==> src/rtl/apbfifo_sync_if.sv <==
// Bus bundle for apbfifo_sync: request/data/threshold inputs and status/error outputs.
// The master modport drives requests; the slave modport is the FIFO itself.
interface apbfifo_sync_if #(
    parameter int DATA_WIDTH = 8,
    parameter int DEPTH      = 8
);
    localparam int CNT_W = $clog2(DEPTH) + 1;

    logic                  flush;
    logic                  w_enable;
    logic [DATA_WIDTH-1:0] w_data;
    logic                  r_enable;
    logic [DATA_WIDTH-1:0] r_data;
    logic                  full;
    logic                  empty;
    logic                  almost_full;
    logic                  almost_empty;
    logic [CNT_W-1:0]      af_thresh;
    logic [CNT_W-1:0]      ae_thresh;
    logic [CNT_W-1:0]      count;
    logic                  overflow;
    logic                  underflow;
    logic                  clear_err;

    modport master (
        output flush, w_enable, w_data, r_enable, af_thresh, ae_thresh, clear_err,
        input  r_data, full, empty, almost_full, almost_empty, count, overflow, underflow
    );

    modport slave (
        input  flush, w_enable, w_data, r_enable, af_thresh, ae_thresh, clear_err,
        output r_data, full, empty, almost_full, almost_empty, count, overflow, underflow
    );
endinterface

==> src/rtl/apbfifo_sync.sv <==
// Parametrised single-clock FIFO with occupancy count, runtime almost-full/empty
// thresholds, sticky overflow/underflow flags and synchronous flush.
module apbfifo_sync #(
    parameter int DATA_WIDTH = 8,
    parameter int DEPTH      = 8
) (
    input  logic           clk,
    input  logic           rst,
    apbfifo_sync_if.slave  fifo_if
);
    localparam int PTR_W = $clog2(DEPTH);
    localparam int CNT_W = $clog2(DEPTH) + 1;

    localparam logic [PTR_W-1:0]      PTR_ONE  = PTR_W'(1);
    localparam logic [PTR_W-1:0]      PTR_ZERO = PTR_W'(0);
    localparam logic [CNT_W-1:0]      CNT_ONE  = CNT_W'(1);
    localparam logic [CNT_W-1:0]      CNT_ZERO = CNT_W'(0);
    localparam logic [CNT_W-1:0]      CNT_FULL = CNT_W'(DEPTH);
    localparam logic [DATA_WIDTH-1:0] DATA_ZERO = DATA_WIDTH'(0);

    logic [DATA_WIDTH-1:0] mem_q [DEPTH];
    logic [PTR_W-1:0]      wptr_q, wptr_d;
    logic [PTR_W-1:0]      rptr_q, rptr_d;
    logic [CNT_W-1:0]      count_q, count_d;
    logic [DATA_WIDTH-1:0] r_data_q, r_data_d;
    logic                  overflow_q, overflow_d;
    logic                  underflow_q, underflow_d;

    logic full_s, empty_s, wr_acc_s, rd_acc_s, ovf_evt_s, udf_evt_s, mem_we_s;

    assign full_s  = (count_q == CNT_FULL);
    assign empty_s = (count_q == CNT_ZERO);

    // A write into a full FIFO still lands when the same edge pops the oldest entry.
    assign rd_acc_s  = fifo_if.r_enable & ~empty_s;
    assign wr_acc_s  = fifo_if.w_enable & (~full_s | fifo_if.r_enable);
    assign ovf_evt_s = fifo_if.w_enable & full_s & ~fifo_if.r_enable;
    assign udf_evt_s = fifo_if.r_enable & empty_s;
    assign mem_we_s  = wr_acc_s & ~fifo_if.flush & ~rst;

    // Next-state for pointers, count, read data and sticky error flags.
    always_comb begin
        wptr_d      = wptr_q;
        rptr_d      = rptr_q;
        count_d     = count_q;
        r_data_d    = r_data_q;
        overflow_d  = overflow_q & ~fifo_if.clear_err;
        underflow_d = underflow_q & ~fifo_if.clear_err;

        if (fifo_if.flush) begin
            wptr_d  = PTR_ZERO;
            rptr_d  = PTR_ZERO;
            count_d = CNT_ZERO;
        end else begin
            if (wr_acc_s) begin
                wptr_d = wptr_q + PTR_ONE;
            end else begin
                wptr_d = wptr_q;
            end
            if (rd_acc_s) begin
                rptr_d   = rptr_q + PTR_ONE;
                r_data_d = mem_q[rptr_q];
            end else begin
                rptr_d   = rptr_q;
                r_data_d = r_data_q;
            end
            case ({wr_acc_s, rd_acc_s})
                2'b10:   count_d = count_q + CNT_ONE;
                2'b01:   count_d = count_q - CNT_ONE;
                default: count_d = count_q;
            endcase
            // A new event outranks a simultaneous clear.
            overflow_d  = overflow_d | ovf_evt_s;
            underflow_d = underflow_d | udf_evt_s;
        end
    end

    // Control and status registers with synchronous reset.
    always_ff @(posedge clk) begin
        if (rst) begin
            wptr_q      <= PTR_ZERO;
            rptr_q      <= PTR_ZERO;
            count_q     <= CNT_ZERO;
            r_data_q    <= DATA_ZERO;
            overflow_q  <= 1'b0;
            underflow_q <= 1'b0;
        end else begin
            wptr_q      <= wptr_d;
            rptr_q      <= rptr_d;
            count_q     <= count_d;
            r_data_q    <= r_data_d;
            overflow_q  <= overflow_d;
            underflow_q <= underflow_d;
        end
    end

    // Storage array; contents need no reset since pointers define validity.
    always_ff @(posedge clk) begin
        if (mem_we_s) begin
            mem_q[wptr_q] <= fifo_if.w_data;
        end
    end

    assign fifo_if.r_data       = r_data_q;
    assign fifo_if.count        = count_q;
    assign fifo_if.full         = full_s;
    assign fifo_if.empty        = empty_s;
    assign fifo_if.overflow     = overflow_q;
    assign fifo_if.underflow    = underflow_q;
    // Thresholds act combinationally so a new level shows in the same cycle.
    assign fifo_if.almost_full  = (fifo_if.af_thresh != CNT_ZERO) && (count_q >= fifo_if.af_thresh);
    assign fifo_if.almost_empty = (count_q <= fifo_if.ae_thresh);
endmodule

==> src/flat_wrapper.sv <==
// flat-port wrapper written by rule: the top's interface ports become plain ports
module apbfifo_sync_flat 
#(
    parameter int DATA_WIDTH = 8,
    parameter int DEPTH      = 8
)
  (clk, rst, fifo_if_flush, fifo_if_w_enable, fifo_if_w_data, fifo_if_r_enable, fifo_if_af_thresh, fifo_if_ae_thresh, fifo_if_clear_err, fifo_if_r_data, fifo_if_full, fifo_if_empty, fifo_if_almost_full, fifo_if_almost_empty, fifo_if_count, fifo_if_overflow, fifo_if_underflow);
  apbfifo_sync_if #(.DATA_WIDTH(DATA_WIDTH), .DEPTH(DEPTH)) fifo_if_i ();
  input  logic clk;
  input  logic rst;
  input wire logic [$bits(fifo_if_i.flush)-1:0] fifo_if_flush;
  input wire logic [$bits(fifo_if_i.w_enable)-1:0] fifo_if_w_enable;
  input wire logic [$bits(fifo_if_i.w_data)-1:0] fifo_if_w_data;
  input wire logic [$bits(fifo_if_i.r_enable)-1:0] fifo_if_r_enable;
  input wire logic [$bits(fifo_if_i.af_thresh)-1:0] fifo_if_af_thresh;
  input wire logic [$bits(fifo_if_i.ae_thresh)-1:0] fifo_if_ae_thresh;
  input wire logic [$bits(fifo_if_i.clear_err)-1:0] fifo_if_clear_err;
  output wire logic [$bits(fifo_if_i.r_data)-1:0] fifo_if_r_data;
  output wire logic [$bits(fifo_if_i.full)-1:0] fifo_if_full;
  output wire logic [$bits(fifo_if_i.empty)-1:0] fifo_if_empty;
  output wire logic [$bits(fifo_if_i.almost_full)-1:0] fifo_if_almost_full;
  output wire logic [$bits(fifo_if_i.almost_empty)-1:0] fifo_if_almost_empty;
  output wire logic [$bits(fifo_if_i.count)-1:0] fifo_if_count;
  output wire logic [$bits(fifo_if_i.overflow)-1:0] fifo_if_overflow;
  output wire logic [$bits(fifo_if_i.underflow)-1:0] fifo_if_underflow;
  assign fifo_if_i.flush = fifo_if_flush;
  assign fifo_if_i.w_enable = fifo_if_w_enable;
  assign fifo_if_i.w_data = fifo_if_w_data;
  assign fifo_if_i.r_enable = fifo_if_r_enable;
  assign fifo_if_i.af_thresh = fifo_if_af_thresh;
  assign fifo_if_i.ae_thresh = fifo_if_ae_thresh;
  assign fifo_if_i.clear_err = fifo_if_clear_err;
  assign fifo_if_r_data = fifo_if_i.r_data;
  assign fifo_if_full = fifo_if_i.full;
  assign fifo_if_empty = fifo_if_i.empty;
  assign fifo_if_almost_full = fifo_if_i.almost_full;
  assign fifo_if_almost_empty = fifo_if_i.almost_empty;
  assign fifo_if_count = fifo_if_i.count;
  assign fifo_if_overflow = fifo_if_i.overflow;
  assign fifo_if_underflow = fifo_if_i.underflow;
  apbfifo_sync #(.DATA_WIDTH(DATA_WIDTH), .DEPTH(DEPTH)) u_core (.clk(clk), .rst(rst), .fifo_if(fifo_if_i));
endmodule
==> config.mk <==
export PLATFORM = asap7
export DESIGN_NAME = apbfifo_sync_flat
export DESIGN_NICKNAME = d
export VERILOG_FILES = /design/src/rtl/apbfifo_sync_if.sv /design/src/rtl/apbfifo_sync.sv /design/src/flat_wrapper.sv
export SDC_FILE = /design/constraint.sdc
export NUM_CORES = 1
export LEC_CHECK = 0
export BUFFER_PORTS_ARGS = -buffer_cell BUFx2_ASAP7_75t_R
export CELL_PAD_IN_SITES_DETAIL_PLACEMENT = 1
export CELL_PAD_IN_SITES_GLOBAL_PLACEMENT = 1
export CORE_MARGIN = 1
export CORE_UTILIZATION = 47
export CORNER = TC
export DETAILED_ROUTE_END_ITERATION = 8
export PLACE_DENSITY_LB_ADDON = 0.1
export SETUP_SLACK_MARGIN = 50.0
export SYNTH_ARGS = -nofsm -noshare
export SYNTH_HDL_FRONTEND = slang
export SYNTH_SLANG_ARGS = --single-unit
==> constraint.sdc <==
# times in ps, capacitances in fF
create_clock -name clk -period 302 [get_ports clk]
set_input_delay 45.3 -clock clk [delete_from_list [all_inputs] [get_ports clk]]
set_output_delay 45.3 -clock clk [all_outputs]
set_load 5 [all_outputs]
==> results.py, run 1 <==
metrics = {
    "timing": {
        "rsz0062_at_grt": "yes",
        "fin_skew_ps": 3.76,
        "finalWorstSetupSlack_ps": -6.97,
        "tightest_slew_ps": 115,
        "slew_violations": 0,
        "period_share_pct": 102,
        "finalHoldViolCount": 0,
        "setup_viol": 2,
        "relSlewSlack_pct": 63.9,
        "fmax_ghz": 3.24,
        "min_period_ps": 309,
    },
    "clock_tree": {
        "cts_num_sinks": 84,
        "clock_latency_ps": 65,
        "cts_tree": "done",
        "cts_buffers": 9,
        "htreeDepth": 3,
        "clock-root-buffer": "BUFx4",
        "cts.clk_slew.worst_paths_ps": 25,
        "clk_path_buf_depth": 2,
    },
    "placement": {
        "pre_cts_slack_ps": 12.8,
        "hpwl_um": 957,
        "place.gp.congestion": 0.534,
        "place.port_buffers": 39,
    },
    "layout": {
        "layout.nets": 575,
        "n_antenna_cell": 0,
        "layout-drive-gt1-share_pct": 36.1,
        "finish.utilization_pct": 53.8,
        "register_area_sq_um": 24.5,
        "layout_common_cells": "82 x DFFHQNx1, 80 x INVx1, 44 x NAND2x1",
        "syn_to_final_growth_pct": 13.3,
        "fill_cells": 929,
        "final_common_cell": "DFFHQNx1",
        "multi_input_area_sq_um": 30.5,
    },
    "synthesis": {
        "yosys_warnings": 1,
        "synth_top_area_share_pct": 39.9,
        "synthArstFlopShare_pct": 0,
        "synthesis.nets": 521,
        "seq_area_frac_synth_pct": 39.9,
        "synth_area_leaders": "DFFHQNx1 40%, NAND2x1 6.7%, OA211x2 6.6%",
        "netlist_area_sq_um": 61.4,
        "synth_flop_cell": "DFFHQNx1",
        "synth_area_leader_cell": "DFFHQNx1",
        "ys_seq_elements": 84,
        "avgSynthCellArea_sq_um": 0.123,
        "synth.distinct_cells": 38,
        "syn_inst": 498,
    },
    "pwr": {
        "switching_share_pct": 26.4,
        "internal_power_mw": 0.536,
        "p_switching_mw": 0.192,
        "clock_power_share_pct": 28.9,
        "seqPwrFrac_pct": 52.3,
        "p_per_area_mw_per_mm2": 10500,
        "peakVddDrop_v": 0.00345,
        "power_leakage_nw": 68.0,
        "power_frac_comb_pct": 18.8,
    },
    "min_path": {
        "hold_class": "input port to flop",
    },
    "detailed_routing": {
        "first_iter_violations": 109,
        "drc": 0,
        "routed_wl_um": 1410,
        "vias": 4560,
        "drtAntennaViolNets": 0,
        "post_drt_wl_per_cell_um": 2.19,
        "first_pass_iters": 4,
        "avgViaCountPerCell": 7.11,
    },
    "global_routing": {
        "grt_max_degree": 68,
        "grt_pass1_wl_um": 2200,
        "first_global_vias": 4370,
        "overflow": 0,
        "track_usage_pct": 9.87,
    },
    "run_status": {
        "status": "finished, violations left",
        "violations": "setup timing",
    },
    "setup_path": {
        "cp-end-kind": "output port",
        "required_ps": 257,
        "crit_type": "flop to output port",
        "startpoint_type": "flop",
        "arrival_ps": 264,
        "crit_fanout": 3,
    },
    "flow_run": {
        "drv_cap": 0,
    },
    "floorplanning": {
        "die-area_sq_um": 180,
        "die_h_um": 13.4,
        "fp.coreArea_sq_um": 129,
        "initial_core_util_pct": 47.5,
        "ios": 40,
        "die_x_um": 13.4,
        "rows": 42,
    },
}
layer usage:
| metal | wire length, um | track usage, % | vias up |
|---|---|---|---|
| M7 | 0 | 0 | - |
| M6 | 0 | 0 | 0 |
| M5 | 40 | 2.88 | 0 |
| M4 | 91 | 2.37 | 38 |
| M3 | 701 | 20.6 | 218 |
| M2 | 573 | 22.0 | 2508 |
| M1 | - | - | 1796 |
power groups by stage:
| stage | Sequential (mW) | Combinational (mW) | Clock [mW] |
|---|---|---|---|
| 2_1_floorplan | 0.393 | 0.107 | 0 |
| 3_3_place_gp | 0.395 | 0.127 | 0 |
| 4_1_cts | 0.381 | 0.136 | 0.212 |
| 6_report | 0.381 | 0.137 | 0.210 |
| 5_1_grt | 0.382 | 0.144 | 0.223 |
| 3_5_place_dp | 0.396 | 0.128 | 0 |
worst max-delay path: stages (launching register included):
cell and delay, ps:
DFFHQNx2 66, OR2x2 28, MAJx2 28, MAJx2 28, MAJx2 28, BUFx6f 20
flip-flops by register name, indices dropped and copies added (netlist names):
signal and count:
u_core.fifo_if.r_data 8, u_core.rptr_q 3, u_core.fifo_if.underflow 1, u_core.wptr_q 3, u_core.fifo_if.count 4, u_core.mem_q 64
u_core.fifo_if.overflow 1
layout make-up:
class	instances	area share [%]
repair buffers	73	9.48
inverters	83	5.35
well taps	84	3.52
flip-flops and latches	84	35.3
clock buffers	16	2.50
multi-input cells	301	43.9
metrics by stage:
step	total power [mW]	instances	instance area (sq um)	TNS, ps	hold WS [ps]
global placement	0.522	607	65.3	0	63.5
detailed placement	0.524	607	65.3	0	63.9
global route	0.749	641	69.5	-33.9	6.22
floorplan	0.500	498	61.4	0	53.5
CTS	0.729	639	69.2	-14.1	8.98
finish	0.728	641	69.5	-9.14	11.0
path summary, 6_finish.rpt:
| path | end | cells past startpoint | slack (ps) | start |
|---|---|---|---|---|
| hold reg to reg | u_core.fifo_if.r_data[3]$_SDFFE_PP0P_ | 2 | 64 | u_core.fifo_if.r_data[3]$_SDFFE_PP0P_ |
| setup reg to reg | u_core.fifo_if.count[2]$_SDFFE_PP0P_ | 8 | 16 | u_core.fifo_if.count[0]$_SDFFE_PP0P_ |
| hold / removal | u_core.fifo_if.overflow$_SDFF_PP0_ | 3 | 11 | fifo_if_clear_err |
| setup / recovery | fifo_if_almost_empty | 5 | -7 | u_core.fifo_if.count[0]$_SDFFE_PP0P_ |
cells in the mapped netlist (3+ instances only):
cell / instances
OR3x1: 43
AO21x1: 33
OAI21x1: 3
AND3x1: 29
OA211x2: 35
AND4x1: 5
OR4x1: 9
BUFx6f: 11
AO32x1: 10
AOI21x1: 9
MAJx2: 5
NOR2x1: 3
OA21x2: 33
AO21x2: 3
NAND2x1: 47
AND2x2: 9
BUFx2: 16
OR2x2: 4
INVx1: 81
BUFx3: 4
DFFHQNx1: 84
NOR2x2: 4
timing repair:
action / in CTS / in global routing
endpoints found under the setup margin: 75 / 68
cloned: 4 / 1
pin swaps: 20 / 9
gates resized for setup: 24 / 4
setup buffers: 12 / 1
hold buffers: 0 / 0
logic make-up (layout without fill, tap and decap cells):
logic type,count (synthesis),count (layout),synth area share (%)
and+or+nand+nor,164,165,25.0
AOI/OAI and AO/OA,127,128,21.9
buffers and inverters,115,172,11.2
DFF,84,84,39.9
adders and majority gates,6,6,1.40
xor gates and xnor gates,2,2,0.546
Note: power is estimated with default switching activity, not from simulation.
==> run 2: changes to the inputs <==
Settings changed: BUFFER_PORTS_ARGS -buffer_cell BUFx2_ASAP7_75t_R to -buffer_cell BUFx3_ASAP7_75t_R.
==> results.py, run 2 (synthesized netlist as in run 1, its figures left out) <==
metrics = {
    "detailed_routing": {
        "first_pass_iters": 4,
        "vias": 4673,
        "routed_wl_um": 1420,
        "avgViaCountPerCell": 7.21,
        "post_drt_wl_per_cell_um": 2.19,
        "drtAntennaViolNets": 0,
        "first_iter_violations": 123,
        "drc": 0,
    },
    "layout": {
        "finish.utilization_pct": 55.7,
        "largest_register": "u_core.mem_q",
        "layout.nets": 582,
        "layout-drive-gt1-share_pct": 37.1,
        "largest_reg_flops": 64,
        "n_antenna_cell": 0,
        "final_common_cell": "DFFHQNx1",
        "postLayoutCellArea_sq_um": 71.9,
        "syn_to_final_growth_pct": 17.2,
        "fill_cells": 951,
        "layout_common_cells": "82 x DFFHQNx1, 80 x INVx1, 59 x BUFx3",
        "layoutNonFillerInstCount": 648,
    },
    "placement": {
        "place.port_buffers": 39,
        "place.gp.congestion": 0.530,
        "hpwl_um": 964,
        "pre_cts_slack_ps": 18.0,
        "dp.cells": 609,
        "placed_area_sq_um": 65.9,
    },
    "setup_path": {
        "crit_fanout": 3,
        "r2r_start": "u_core.fifo_if.count[0]$_SDFFE_PP0P_",
        "endpoint": "fifo_if_almost_empty",
        "r2r_end": "u_core.fifo_if.count[2]$_SDFFE_PP0P_",
        "required_ps": 257,
        "ff2ff_path_depth": 9,
        "arrival_ps": 281,
        "crit_start": "u_core.fifo_if.count[0]$_SDFFE_PP0P_",
        "crit_type": "flop to output port",
        "cp-end-kind": "output port",
        "startpoint_type": "flop",
        "reg2reg_slack_ps": 2,
    },
    "pwr": {
        "p_per_area_mw_per_mm2": 11100,
        "finalPower_mw": 0.796,
        "peakVddDrop_v": 0.00451,
        "power_leakage_nw": 73.0,
    },
    "clock_tree": {
        "htreeDepth": 3,
        "clk_path_buf_depth": 2,
        "clock_latency_ps": 65,
        "hold_buffers": 0,
        "cts.clk_slew.worst_paths_ps": 27,
        "cts_tree": "done",
        "cts_buffers": 9,
        "clock-root-buffer": "BUFx4",
        "cts_num_sinks": 84,
    },
    "timing": {
        "min_period_ps": 326,
        "finalWorstSetupSlack_ps": -24.1,
        "rsz0062_at_grt": "yes",
        "fin_skew_ps": 4.81,
        "finalHoldViolCount": 0,
        "period_share_pct": 108,
        "setup_viol": 3,
        "whs_ps": 6.19,
        "setup_tns_ps": -38.1,
        "fmax_ghz": 3.07,
        "relSlewSlack_pct": 66.8,
        "slew_violations": 0,
        "tightest_slew_ps": 106,
    },
    "min_path": {
        "hold_class": "input port to flop",
    },
    "floorplanning": {
        "ios": 40,
        "die_x_um": 13.4,
        "die_h_um": 13.4,
        "die-area_sq_um": 180,
        "rows": 42,
        "fp.coreArea_sq_um": 129,
        "initial_core_util_pct": 47.5,
    },
    "global_routing": {
        "grt_max_degree": 19,
        "grt_pass1_wl_um": 2220,
        "track_usage_pct": 9.92,
        "overflow": 0,
        "first_global_vias": 4446,
    },
    "run_status": {
        "status": "finished, violations left",
        "violations": "setup timing",
    },
    "flow_run": {
        "drv_cap": 0,
    },
}
-- run 2: worst min-delay path by stage --
stage                                     startpoint                                     to  slack (ps)  depth (start not counted)
2_1_floorplan                      fifo_if_w_data[0]           u_core.mem_q[2][0]$_DFFE_PP_          53                          1
3_3_place_gp   u_core.fifo_if.r_data[3]$_SDFFE_PP0P_  u_core.fifo_if.r_data[3]$_SDFFE_PP0P_          64                          2
3_5_place_dp   u_core.fifo_if.r_data[7]$_SDFFE_PP0P_  u_core.fifo_if.r_data[7]$_SDFFE_PP0P_          64                          2
4_1_cts                            fifo_if_w_data[4]           u_core.mem_q[2][4]$_DFFE_PP_           5                          2
5_1_grt                            fifo_if_w_data[2]           u_core.mem_q[2][2]$_DFFE_PP_           1                          2
6_report                           fifo_if_w_data[2]           u_core.mem_q[2][2]$_DFFE_PP_           6                          2
-- run 2: final cells by class --
class	instances	area [sq um]	area share, %
multi-input cells	301	30.6	42.6
repair buffers	80	8.24	11.5
flip-flops and latches	84	24.5	34.1
well taps	84	2.45	3.40
clock buffers	16	2.36	3.28
inverters	83	3.72	5.17
-- run 2: power by group --
part	switching [mW]	internal, mW	leakage, nW
Clock	0.114	0.151	3.22
Sequential	0.0148	0.366	18.8
Combinational	0.0696	0.0805	51.0
-- run 2: routing by layer --
layer,GRT usage (%),vias to the layer above,routed length (um)
M1,-,1810,-
M2,22.7,2615,582
M3,20.5,209,716
M4,1.91,39,87
M5,2.97,0,34
M6,0,0,0
M7,0,-,0
-- run 2: what timing repair did --
| item | in CTS | in global routing |
|---|---|---|
| setup buffers | 14 | 3 |
| resized for setup | 40 | 2 |
| pin swaps | 33 | 31 |
| gates cloned | 5 | 1 |
| endpoints found under the setup margin | 71 | 85 |
-- run 2: critical path: stages (launching register included) --
cell and delay (ps):
DFFHQNx2 64, BUFx3 24, OR2x2 24, MAJx2 28, MAJx2 28, MAJx2 28
BUFx6f 20
==> run 3: changes to the inputs <==
Settings changed: CORE_UTILIZATION 47 to 45, SLEW_MARGIN set to 20.
==> results.py, run 3 (synthesized netlist as in run 1, its figures left out) <==
metrics = {
    "run_status": {
        "status": "finished, violations left",
        "violations": "setup timing",
    },
    "detailed_routing": {
        "drtAntennaViolNets": 0,
        "first_pass_iters": 3,
        "vias": 4514,
        "drc": 0,
        "routed_wl_um": 1370,
        "post_drt_wl_per_cell_um": 2.12,
        "first_iter_violations": 80,
        "avgViaCountPerCell": 7.00,
    },
    "setup_path": {
        "startpoint_type": "flop",
        "cp_common_cell": "MAJx2",
        "crit_chain": "OR2x2, MAJx2, MAJx2, MAJx2, BUFx6f",
        "crit_fanout": 3,
        "cp_slowest_cell": "DFFHQNx2",
        "arrival_ps": 264,
        "cp-end-kind": "output port",
        "critPathTopFamily": "adder cells",
        "required_ps": 257,
        "crit_type": "flop to output port",
        "critPathBufInv": 1,
        "critPathMaxStageDelay_ps": 66,
    },
    "pwr": {
        "power_leakage_nw": 73.0,
        "p_per_area_mw_per_mm2": 11300,
        "peakVddDrop_v": 0.00435,
        "finalPower_mw": 0.810,
    },
    "floorplanning": {
        "fp.coreArea_sq_um": 132,
        "rows": 42,
        "initial_core_util_pct": 46.6,
        "ios": 40,
        "die-area_sq_um": 187,
        "die_h_um": 13.7,
        "die_x_um": 13.7,
    },
    "timing": {
        "finalHoldViolCount": 0,
        "fin_skew_ps": 5.01,
        "setup_viol": 1,
        "tightest_slew_ps": 98.6,
        "rsz0062_at_grt": "yes",
        "finalWorstSetupSlack_ps": -7.78,
        "period_share_pct": 103,
        "relSlewSlack_pct": 69.2,
        "min_period_ps": 310,
        "fmax_ghz": 3.23,
        "slew_violations": 0,
    },
    "global_routing": {
        "first_global_vias": 4334,
        "grt_max_degree": 36,
        "track_usage_pct": 8.53,
        "grt_pass1_wl_um": 2080,
        "overflow": 0,
    },
    "layout": {
        "n_antenna_cell": 0,
        "layout_common_cells": "81 x DFFHQNx1, 80 x INVx1, 57 x BUFx3",
        "layout-drive-gt1-share_pct": 36.4,
        "fill_cells": 959,
        "largest_reg_flops": 64,
        "final_common_cell": "DFFHQNx1",
        "syn_to_final_growth_pct": 17.2,
        "largest_register": "u_core.mem_q",
        "layout.nets": 579,
        "postLayoutCellArea_sq_um": 72.0,
    },
    "placement": {
        "pre_cts_slack_ps": 18.4,
        "place.gp.congestion": 0.544,
        "place.port_buffers": 39,
        "placed_area_sq_um": 65.5,
        "hpwl_um": 951,
    },
    "clock_tree": {
        "cts_tree": "done",
        "clock_latency_ps": 66,
        "cts_buffers": 9,
        "htreeDepth": 3,
        "clock-root-buffer": "BUFx4",
        "cts_num_sinks": 84,
        "clk_path_buf_depth": 2,
        "cts.clk_slew.worst_paths_ps": 28,
    },
    "min_path": {
        "hold_class": "input port to flop",
    },
    "flow_run": {
        "drv_cap": 0,
    },
}
run 3: path summary, 6_finish.rpt:
kind | start | endpoint | slack (ps) | depth (start not counted)
max | u_core.fifo_if.count[0]$_SDFFE_PP0P_ | fifo_if_almost_empty | -8 | 5
min | fifo_if_w_data[4] | u_core.mem_q[2][4]$_DFFE_PP_ | 7 | 2
max reg2reg | u_core.fifo_if.count[0]$_SDFFE_PP0P_ | u_core.fifo_if.count[2]$_SDFFE_PP0P_ | 3 | 9
min reg2reg | u_core.fifo_if.r_data[6]$_SDFFE_PP0P_ | u_core.fifo_if.r_data[6]$_SDFFE_PP0P_ | 63 | 2
run 3: cell type report:
type,count,area (sq um),share of cell area (%)
multi-input cells,301,30.7,42.6
flip-flops and latches,84,24.5,34.1
repair buffers,77,8.06,11.2
inverters,83,3.75,5.21
well taps,84,2.45,3.40
clock buffers,14,2.32,3.22
clock inverters,2,0.175,0.243
run 3: timing repair:
| action | CTS | global route |
|---|---|---|
| setup buffers | 9 | 12 |
| cloned | 1 | 4 |
| hold buffers | 0 | 0 |
| resized for setup | 12 | 25 |
| setup endpoints to repair | 83 | 84 |
| pin swaps | 6 | 31 |
run 3: report_power, final:
part	internal [mW]	switching (mW)
Combinational	0.0828	0.0690
Sequential	0.366	0.0145
Clock	0.156	0.121
Total	0.605	0.204
run 3: metal layers:
layer  vias to the layer above  GRT usage, %  wire length, um
M6                           0             0                0
M1                        1804             -                -
M2                        2520          18.8              573
M4                          29          2.29               84
M5                           0          2.17               28
M7                           -             0                0
M3                         161          18.0              679
run 3: per-stage QoR:
| stage | instances | utilization, % | hold slack (ps) | setup TNS [ps] |
|---|---|---|---|---|
| 2_1_floorplan | 498 | - | 53.5 | 0 |
| 3_3_place_gp | 603 | 49.8 | 63.3 | 0 |
| 3_5_place_dp | 603 | 49.8 | 64.3 | 0 |
| 4_1_cts | 629 | 52.6 | 5.88 | -10.6 |
| 5_1_grt | 645 | 54.7 | 3.25 | -26.9 |
| 6_report | 645 | 54.7 | 7.05 | -7.78 |
